--- src/rtl/omem_spike_drain_if.sv ---
// NoC-side packet port and host-side result-read channels of the output-memory endpoint.
interface omem_spike_drain_if #(
  parameter int WIDTH_PACKAGE  = 50,
  parameter int WIDTH_addr     = 12,
  parameter int WIDTH_out_data = 13
);
  logic                      pkt_valid;
  logic                      pkt_ready;
  logic [WIDTH_PACKAGE-1:0]  pkt_data;
  logic                      start_valid;
  logic                      start_ready;
  logic                      hdr_valid;
  logic                      hdr_ready;
  logic [1:0]                hdr_ts;
  logic [1:0]                hdr_layer;
  logic                      spk_valid;
  logic                      spk_ready;
  logic [WIDTH_addr-1:0]     spk_addr;
  logic [WIDTH_out_data-1:0] spk_data;
  logic                      done_valid;
  logic                      done_ready;
  logic                      err_drop;

  modport slave (
    input  pkt_valid, pkt_data, start_ready, hdr_ready, spk_ready, done_ready,
    output pkt_ready, start_valid, hdr_valid, hdr_ts, hdr_layer,
           spk_valid, spk_addr, spk_data, done_valid, err_drop
  );

  modport master (
    output pkt_valid, pkt_data, start_ready, hdr_ready, spk_ready, done_ready,
    input  pkt_ready, start_valid, hdr_valid, hdr_ts, hdr_layer,
           spk_valid, spk_addr, spk_data, done_valid, err_drop
  );
endinterface

--- src/rtl/omem_spike_drain.sv ---
// Output-memory NoC endpoint: collects one spike bitmap per timestep, then drains
// start / (header + spike stream) per timestep / done to the host.
module omem_spike_drain #(
  parameter int WIDTH_PACKAGE  = 50,
  parameter int ADDR_START     = 41,
  parameter int ADDR_END       = 38,
  parameter int OPCODE_START   = 37,
  parameter int OPCODE_END     = 32,
  parameter int DATA_START     = 31,
  parameter int DATA_END       = 0,
  parameter int PE_ID          = 12,
  parameter logic [OPCODE_START-OPCODE_END:0] OP_SPIKE = 6'd5,
  parameter int DEPTH_R        = 21,
  parameter int NUM_TS         = 2,
  parameter int LAYER          = 1,
  parameter int WIDTH_addr     = 12,
  parameter int WIDTH_out_data = 13
) (
  input  logic                clk,
  input  logic                rst_n,
  omem_spike_drain_if.slave   bus
);
  localparam int MAP_N = DEPTH_R * DEPTH_R;
  localparam int AW    = $clog2(MAP_N);
  localparam int CW    = $clog2(MAP_N + 1);
  localparam int TSW   = (NUM_TS > 1) ? $clog2(NUM_TS) : 1;
  localparam int DSTW  = ADDR_START - ADDR_END + 1;
  localparam int OPW   = OPCODE_START - OPCODE_END + 1;
  localparam int PLW   = DATA_START - DATA_END + 1;

  typedef enum logic [2:0] {S_COLLECT, S_START, S_HDR, S_STREAM, S_DONE} state_t;

  state_t                           r_state;
  logic [NUM_TS-1:0][MAP_N-1:0]     r_spk_map;
  logic [NUM_TS-1:0][MAP_N-1:0]     r_wr_map;
  logic [NUM_TS-1:0][CW-1:0]        r_cnt;
  logic                             r_start_valid, r_hdr_valid, r_spk_valid, r_done_valid;
  logic                             r_err_drop;
  logic [1:0]                       r_ts_idx;
  logic [WIDTH_addr-1:0]            r_rd_addr;
  logic                             r_spk_bit;

  // ---------------- packet decode ----------------
  logic [PLW-1:0]        w_payload;
  logic [DSTW-1:0]       w_dest;
  logic [OPW-1:0]        w_op;
  logic [1:0]            w_ts, w_ts_m1;
  logic [WIDTH_addr-1:0] w_addr;
  logic                  w_spike, w_bad, w_hs, w_we, w_drop, w_pkt_ready;
  logic [TSW-1:0]        w_tsi;
  logic [AW-1:0]         w_aidx;
  logic                  w_unused_bits;

  assign w_payload = bus.pkt_data[DATA_START:DATA_END];
  assign w_dest    = bus.pkt_data[ADDR_START:ADDR_END];
  assign w_op      = bus.pkt_data[OPCODE_START:OPCODE_END];
  assign w_ts      = w_payload[30:29];
  assign w_addr    = w_payload[28:17];
  assign w_spike   = w_payload[0];
  assign w_ts_m1   = w_ts - 2'd1;
  assign w_tsi     = w_ts_m1[TSW-1:0];
  assign w_aidx    = w_addr[AW-1:0];
  assign w_unused_bits = &{w_payload[31], w_payload[16:1],
                           bus.pkt_data[WIDTH_PACKAGE-1:ADDR_START+1], w_addr[WIDTH_addr-1:AW]};

  assign w_bad  = (w_dest != DSTW'(PE_ID)) || (w_op != OP_SPIKE) || (w_ts == 2'd0) ||
                  (w_ts > 2'(NUM_TS)) || (w_addr >= WIDTH_addr'(MAP_N));
  assign w_hs   = bus.pkt_valid && w_pkt_ready;
  assign w_we   = w_hs && !w_bad;
  assign w_drop = w_hs && w_bad;

  logic w_all_full;
  always_comb begin
    w_all_full = 1'b1;
    for (int t = 0; t < NUM_TS; t++)
      if (r_cnt[t] != CW'(MAP_N)) w_all_full = 1'b0;
  end

  // Ready drops as soon as the maps are complete, so no packet slips in before START.
  assign w_pkt_ready = (r_state == S_COLLECT) && !w_all_full;

  logic w_clr;
  assign w_clr = r_done_valid && bus.done_ready;

  // ---------------- spike / written maps ----------------
  always_ff @(posedge clk or negedge rst_n) begin
    if (!rst_n) begin
      r_spk_map <= '0;
      r_wr_map  <= '0;
      r_cnt     <= '0;
    end else if (w_clr) begin
      r_spk_map <= '0;
      r_wr_map  <= '0;
      r_cnt     <= '0;
    end else if (w_we) begin
      r_spk_map[w_tsi][w_aidx] <= w_spike;
      if (!r_wr_map[w_tsi][w_aidx]) begin
        r_wr_map[w_tsi][w_aidx] <= 1'b1;
        r_cnt[w_tsi]            <= r_cnt[w_tsi] + CW'(1);
      end
    end
  end

  // ---------------- drain read path ----------------
  logic [1:0]     w_rd_ts_m1;
  logic [TSW-1:0] w_rd_tsi;
  logic [AW-1:0]  w_nxt_aidx;
  logic           w_nxt_bit, w_first_bit;

  assign w_rd_ts_m1  = r_ts_idx - 2'd1;
  assign w_rd_tsi    = w_rd_ts_m1[TSW-1:0];
  assign w_nxt_aidx  = r_rd_addr[AW-1:0] + AW'(1);
  assign w_nxt_bit   = r_spk_map[w_rd_tsi][w_nxt_aidx];
  assign w_first_bit = r_spk_map[w_rd_tsi][0];

  // ---------------- drain FSM ----------------
  always_ff @(posedge clk or negedge rst_n) begin
    if (!rst_n) begin
      r_state       <= S_COLLECT;
      r_start_valid <= 1'b0;
      r_hdr_valid   <= 1'b0;
      r_spk_valid   <= 1'b0;
      r_done_valid  <= 1'b0;
      r_err_drop    <= 1'b0;
      r_ts_idx      <= '0;
      r_rd_addr     <= '0;
      r_spk_bit     <= 1'b0;
    end else begin
      r_err_drop <= w_drop;
      unique case (r_state)
        S_COLLECT: if (w_all_full) begin
          r_start_valid <= 1'b1;
          r_state       <= S_START;
        end
        S_START: if (bus.start_ready) begin
          r_start_valid <= 1'b0;
          r_ts_idx      <= 2'd1;
          r_hdr_valid   <= 1'b1;
          r_state       <= S_HDR;
        end
        S_HDR: if (bus.hdr_ready) begin
          r_hdr_valid <= 1'b0;
          r_rd_addr   <= '0;
          r_spk_bit   <= w_first_bit;
          r_spk_valid <= 1'b1;
          r_state     <= S_STREAM;
        end
        S_STREAM: if (bus.spk_ready) begin
          if (r_rd_addr == WIDTH_addr'(MAP_N - 1)) begin
            r_spk_valid <= 1'b0;
            if (r_ts_idx < 2'(NUM_TS)) begin
              r_ts_idx    <= r_ts_idx + 2'd1;
              r_hdr_valid <= 1'b1;
              r_state     <= S_HDR;
            end else begin
              r_done_valid <= 1'b1;
              r_state      <= S_DONE;
            end
          end else begin
            r_rd_addr <= r_rd_addr + WIDTH_addr'(1);
            r_spk_bit <= w_nxt_bit;
          end
        end
        S_DONE: if (bus.done_ready) begin
          r_done_valid <= 1'b0;
          r_state      <= S_COLLECT;
        end
        default: r_state <= S_COLLECT;
      endcase
    end
  end

  assign bus.pkt_ready   = w_pkt_ready;
  assign bus.start_valid = r_start_valid;
  assign bus.hdr_valid   = r_hdr_valid;
  assign bus.hdr_ts      = r_ts_idx;
  assign bus.hdr_layer   = 2'(LAYER);
  assign bus.spk_valid   = r_spk_valid;
  assign bus.spk_addr    = r_rd_addr;
  assign bus.spk_data    = {{(WIDTH_out_data-1){1'b0}}, r_spk_bit};
  assign bus.done_valid  = r_done_valid;
  assign bus.err_drop    = r_err_drop;
endmodule

--- src/flat_wrapper.sv ---
// flat-port wrapper written by rule: the top's interface ports become plain ports
module omem_spike_drain_flat 
#(
  parameter int WIDTH_PACKAGE  = 50,
  parameter int ADDR_START     = 41,
  parameter int ADDR_END       = 38,
  parameter int OPCODE_START   = 37,
  parameter int OPCODE_END     = 32,
  parameter int DATA_START     = 31,
  parameter int DATA_END       = 0,
  parameter int PE_ID          = 12,
  parameter logic [OPCODE_START-OPCODE_END:0] OP_SPIKE = 6'd5,
  parameter int DEPTH_R        = 21,
  parameter int NUM_TS         = 2,
  parameter int LAYER          = 1,
  parameter int WIDTH_addr     = 12,
  parameter int WIDTH_out_data = 13
)
  (clk, rst_n, bus_pkt_valid, bus_pkt_data, bus_start_ready, bus_hdr_ready, bus_spk_ready, bus_done_ready, bus_pkt_ready, bus_start_valid, bus_hdr_valid, bus_hdr_ts, bus_hdr_layer, bus_spk_valid, bus_spk_addr, bus_spk_data, bus_done_valid, bus_err_drop);
  omem_spike_drain_if #(.WIDTH_PACKAGE(WIDTH_PACKAGE), .WIDTH_addr(WIDTH_addr), .WIDTH_out_data(WIDTH_out_data)) bus_i ();
  input  logic clk;
  input  logic rst_n;
  input wire logic [$bits(bus_i.pkt_valid)-1:0] bus_pkt_valid;
  input wire logic [$bits(bus_i.pkt_data)-1:0] bus_pkt_data;
  input wire logic [$bits(bus_i.start_ready)-1:0] bus_start_ready;
  input wire logic [$bits(bus_i.hdr_ready)-1:0] bus_hdr_ready;
  input wire logic [$bits(bus_i.spk_ready)-1:0] bus_spk_ready;
  input wire logic [$bits(bus_i.done_ready)-1:0] bus_done_ready;
  output wire logic [$bits(bus_i.pkt_ready)-1:0] bus_pkt_ready;
  output wire logic [$bits(bus_i.start_valid)-1:0] bus_start_valid;
  output wire logic [$bits(bus_i.hdr_valid)-1:0] bus_hdr_valid;
  output wire logic [$bits(bus_i.hdr_ts)-1:0] bus_hdr_ts;
  output wire logic [$bits(bus_i.hdr_layer)-1:0] bus_hdr_layer;
  output wire logic [$bits(bus_i.spk_valid)-1:0] bus_spk_valid;
  output wire logic [$bits(bus_i.spk_addr)-1:0] bus_spk_addr;
  output wire logic [$bits(bus_i.spk_data)-1:0] bus_spk_data;
  output wire logic [$bits(bus_i.done_valid)-1:0] bus_done_valid;
  output wire logic [$bits(bus_i.err_drop)-1:0] bus_err_drop;
  assign bus_i.pkt_valid = bus_pkt_valid;
  assign bus_i.pkt_data = bus_pkt_data;
  assign bus_i.start_ready = bus_start_ready;
  assign bus_i.hdr_ready = bus_hdr_ready;
  assign bus_i.spk_ready = bus_spk_ready;
  assign bus_i.done_ready = bus_done_ready;
  assign bus_pkt_ready = bus_i.pkt_ready;
  assign bus_start_valid = bus_i.start_valid;
  assign bus_hdr_valid = bus_i.hdr_valid;
  assign bus_hdr_ts = bus_i.hdr_ts;
  assign bus_hdr_layer = bus_i.hdr_layer;
  assign bus_spk_valid = bus_i.spk_valid;
  assign bus_spk_addr = bus_i.spk_addr;
  assign bus_spk_data = bus_i.spk_data;
  assign bus_done_valid = bus_i.done_valid;
  assign bus_err_drop = bus_i.err_drop;
  omem_spike_drain #(.WIDTH_PACKAGE(WIDTH_PACKAGE), .ADDR_START(ADDR_START), .ADDR_END(ADDR_END), .OPCODE_START(OPCODE_START), .OPCODE_END(OPCODE_END), .DATA_START(DATA_START), .DATA_END(DATA_END), .PE_ID(PE_ID), .OP_SPIKE(OP_SPIKE), .DEPTH_R(DEPTH_R), .NUM_TS(NUM_TS), .LAYER(LAYER), .WIDTH_addr(WIDTH_addr), .WIDTH_out_data(WIDTH_out_data)) u_core (.clk(clk), .rst_n(rst_n), .bus(bus_i));
endmodule
--- config.mk ---
export PLATFORM = ihp-sg13g2
export DESIGN_NAME = omem_spike_drain_flat
export DESIGN_NICKNAME = d
export VERILOG_FILES = /design/src/rtl/omem_spike_drain_if.sv /design/src/rtl/omem_spike_drain.sv /design/src/flat_wrapper.sv
export SDC_FILE = /design/constraint.sdc
export NUM_CORES = 2
export LEC_CHECK = 0
export BUFFER_PORTS_ARGS = -buffer_cell sg13g2_buf_4
export CAP_MARGIN = 20
export CORE_AREA = 20 20 705 708
export DETAILED_ROUTE_END_ITERATION = 8
export DIE_AREA = 0 0 725 728
export GPL_TIMING_DRIVEN = 0
export PLACE_DENSITY_LB_ADDON = 0.05
export SYNTH_ARGS = -nofsm -noshare
export SYNTH_HDL_FRONTEND = slang
export SYNTH_SLANG_ARGS = --single-unit
--- constraint.sdc ---
create_clock -name clk -period 5.37 [get_ports clk]
set_clock_uncertainty 0.2 [all_clocks]
set_input_delay 1.611 -clock clk [delete_from_list [all_inputs] [get_ports clk]]
set_output_delay 1.611 -clock clk [all_outputs]
set_load 0.1 [all_outputs]
==> flow_metrics.tcl <==
set metrics [dict create \
    route.vias.total 87731 \
    metal4_length_microns 84920 \
    setup_violations 8 \
    powerDensity_nw_per_um2 171.0 \
    port_buffers 40 \
    critical_path.endpoint_type "flip-flop" \
    first_pass_grt_wire_length_microns 924100 \
    endpoint "u_core.r_cnt[12]" \
    wl_per_cell_microns 68.71 \
    dieArea_sq_um 527800 \
    share_of_synthesized_area_occupied_by_flip_flops_and_latches 0.5258 \
    drt_iter0_drc 9564 \
    timing.critical_path.from "bus_pkt_data[20]" \
    ir_worst_vdd_mv 3.572 \
    fin_worst_hold_slack_ps 80.11 \
    worst_hold_startpoint "u_core.r_wr_map[311]" \
    rr_endpoint "u_core.r_spk_bit" \
    drive_above_1_share 0.09983 \
    finalPower_uw 33340 \
    start_util 0.3591 \
    reg2regPathDepth 15 \
    ys_dominant_reg_cell "sg13g2_dfrbpq_1" \
    gp_congestion 0.5297 \
    failed_checks "max-fanout violations, negative setup slack" \
    vias_in_the_first_global_route 82677 \
    slew-limit-headroom 0.5742 \
    clkTransAtPathRegs_ps 30 \
    max-cap-violations 0 \
    finalMaxSlewViolations 0 \
    grt_max_degree 17 \
    core_region_area_sq_um 468300 \
    detailedPlacementHpwl_microns 566000 \
    ys_warn_count 1 \
    slowest_stage "sg13g2_a221oi_1" \
    ios 92 \
    ff2ff_setup_slack_ps 210 \
    timing_hold_violations_final 0 \
    critical_path.startpoint_type "input port" \
    drv_fanout 3 \
    syn_area_sq_um 168200 \
    layout.nets 10486 \
    critical_path.reg2reg.startpoint "u_core.bus.spk_addr[1]" \
    routed_wl_microns 719400 \
    postRouteAntennaNets 0 \
    grt_util_all_layers 0.1683 \
    route.metal3.wl_microns 304500 \
    status "finished with violations" \
    worst-setup-path-type "in -> reg" \
    dpl.cell_count 10105 \
    wirelength_metal2_microns 324200 \
    synth.ff_latch_count 1805 \
    fmax_mhz 184.8 \
    clock_sinks 1805 \
    required_ps 5510 \
    nWellTaps 0 \
    p_leak_uw 18.36 \
    hold_class "reg -> reg" \
    clock_tree_from_tritoncts "done" \
    cts_inserted_buffers 307 \
    via_per_inst 8.379 \
    timing.critical_path.fanout_max 8 \
    worst-slew-pin-transition_ps 1068 \
    delay_of_the_slowest_cell_on_the_worst_path_ps 580 \
    max-clock-path-buffers 4 \
    timing.critical_path.cells "buf_8 > nor2b_1 > buf_4 > buf_1 > buf_8 > buf_4 > buf_2 > buf_2 > a221oi_1 > a221oi_1 > or4_1 > buf_1 > nor3_2 > nand4_1 > buf_2 > buf_1 > buf_4 > buf_1 > nor2b_1 > mux2_1" \
    ys_types 39 \
    number_of_instances_in_the_synthesized_netlist 8761 \
    tmin_final_ps 5412 \
    detail_route.first_pass.iterations 5 \
    worst-endpoint-arrival_ps 5560 \
    syn_area_per_cell_sq_um 19.20 \
    post-route-worst-setup-slack_ps -42.48 \
    ctsRootBufferMaster "sg13g2_buf_16" \
    antenna_found_initial 27 \
    fp.dieH_microns 728 \
    drc 0 \
    cpMostUsedCell "sg13g2_buf_1" \
    final_cells 10470 \
    globalRoute.totalOverflow 0 \
    fp-row-count 181 \
    clkLatencyLatePin_ps 470 \
    die-width_microns 725 \
    cell_depth_of_the_worst_hold_path 2 \
    cts.htree.levels 6 \
    growth_of_design_area_from_synthesis_to_finish_pct 15.89 \
    period_share 1.008 \
]
[sequential cells by signal (all words and copies together) (netlist names)]
name and count:
u_core.r_wr_map 882, u_core.r_state 3, u_core.r_spk_map 882, u_core.bus.start_valid 1, u_core.bus.done_valid 1, u_core.bus.hdr_valid 1
u_core.bus.spk_valid 1, u_core.r_cnt 18, u_core.bus.err_drop 1, u_core.r_spk_bit 1, u_core.bus.spk_addr 12, u_core.bus.hdr_ts 2
[worst min-delay path by stage]
stage,slack (ps),endpoint
floorplan,60,u_core.r_wr_map[311]
global placement,70,u_core.r_wr_map[311]
detailed placement,70,u_core.r_wr_map[311]
CTS,80,u_core.r_wr_map[311]
global route,90,u_core.r_wr_map[805]
finish,80,u_core.r_wr_map[311]
[worst max-delay path: cells and delay by family]
kind | cells | cell delay [ps]
simple gates | 5 | 1050
compound gates | 2 | 770
buf+inv | 12 | 1900
mux | 1 | 170
[layer usage]
layer	vias to the layer above	part of all wire	global-route usage
Metal1	36859	-	-
Metal2	44662	0.45	0.3826
Metal3	5834	0.42	0.2587
Metal4	376	0.12	0.04294
Metal5	-	0.0081	0.002942
[per-stage QoR]
stage,setup WS (ps),setup TNS (ps),utilization,area [sq um]
after floorplan,1548,0,-,168300
after global routing,-29.22,-428.1,0.4162,194900
after global placement,-12150,-,0.3606,168900
after detailed placement,-4031,-3949980,0.3807,178300
final,-42.48,-82.65,0.4162,194900
after CTS,4.039,0,0.4156,194600
[where the power goes]
group	internal (uW)	switching (uW)
Combinational	374	825
Clock	9150	4780
Sequential	18200	0.0853
Total	27700	5610
[timing repair]
item                       in CTS  in global routing
resized for setup             198                 35
setup endpoints to repair    1615                447
setup buffers                  12                  4
pin swaps                      18                 16
hold buffers                    0                  0
[layout make-up]
type                       instances  area [sq um]
inverter                          34         186.9
clock buffer                     338         15310
buffer                          1231         14860
multi-input combinational       5689         64860
antenna                           12         65.32
timing repair buffer            1347         11100
tie                               14         101.6
fill                           27906        273400
sequential                      1805         88420
[cell families after synthesis]
logic type      after synthesis  share of synthesized area
other cells                   2                 0.00008630
compound gates             2966                     0.1771
simple gates               2159                     0.1020
flops                      1805                     0.5258
mux                         545                     0.1047
xor+xnor                     19                   0.001640
buf+inv                    1265                    0.08874
[layout by cell type (no fill, tap or decap), drive strengths merged]
master | netlist | layout
a21o | 26 | 26
a21oi | 950 | 950
a221oi | 482 | 482
a22oi | 91 | 91
and2 | 45 | 45
and3 | 16 | 16
and4 | 11 | 11
antennanp | 0 | 12
buf | 1231 | 2916
dfrbpq | 1805 | 1805
inv | 34 | 34
mux2 | 158 | 158
mux4 | 387 | 387
nand2 | 1102 | 1102
nand2b | 79 | 79
nand3 | 205 | 205
nand3b | 20 | 20
nand4 | 40 | 40
nor2 | 483 | 483
nor2b | 31 | 31
nor3 | 40 | 40
nor4 | 26 | 26
o21ai | 1417 | 1417
or2 | 42 | 42
or3 | 13 | 13
or4 | 6 | 6
tiehi | 1 | 1
tielo | 1 | 13
xnor2 | 14 | 14
xor2 | 5 | 5
[Yosys cell counts (3+ instances only)]
cell type        count  area, sq um
sg13g2_buf_2       225         2041
sg13g2_and3_1       16        203.2
sg13g2_dfrbpq_1   1805        88420
sg13g2_or2_1        41        372.0
sg13g2_nor3_1       40        362.9
sg13g2_xnor2_1      14        203.2
sg13g2_buf_16       83         3765
sg13g2_nand3b_1     20        254.0
sg13g2_buf_1       699         5073
sg13g2_or3_1        13        165.1
sg13g2_buf_8        67         1580
sg13g2_o21ai_1    1417        12860
sg13g2_or4_1         6        87.09
sg13g2_nor2_1      482         3498
sg13g2_and2_1       45        408.2
sg13g2_a221oi_1    482         6996
sg13g2_nor4_1       23        250.4
sg13g2_nand2b_1     78        707.6
sg13g2_a22oi_1      91        987.2
sg13g2_mux2_1      158         2867
sg13g2_and4_1       11        159.7
sg13g2_nor4_2        3        65.32
sg13g2_xor2_1        5        72.58
sg13g2_buf_4       157         2279
sg13g2_nand4_1      40        435.5
sg13g2_a21o_1       26        330.2
sg13g2_inv_1        33        179.6
sg13g2_a21oi_1     950         8618
sg13g2_nand2_1    1102         7998
sg13g2_mux4_1      387        14750
sg13g2_nand3_1     205         1860
sg13g2_nor2b_1      30        272.2
(Power assumes the default switching activity.)
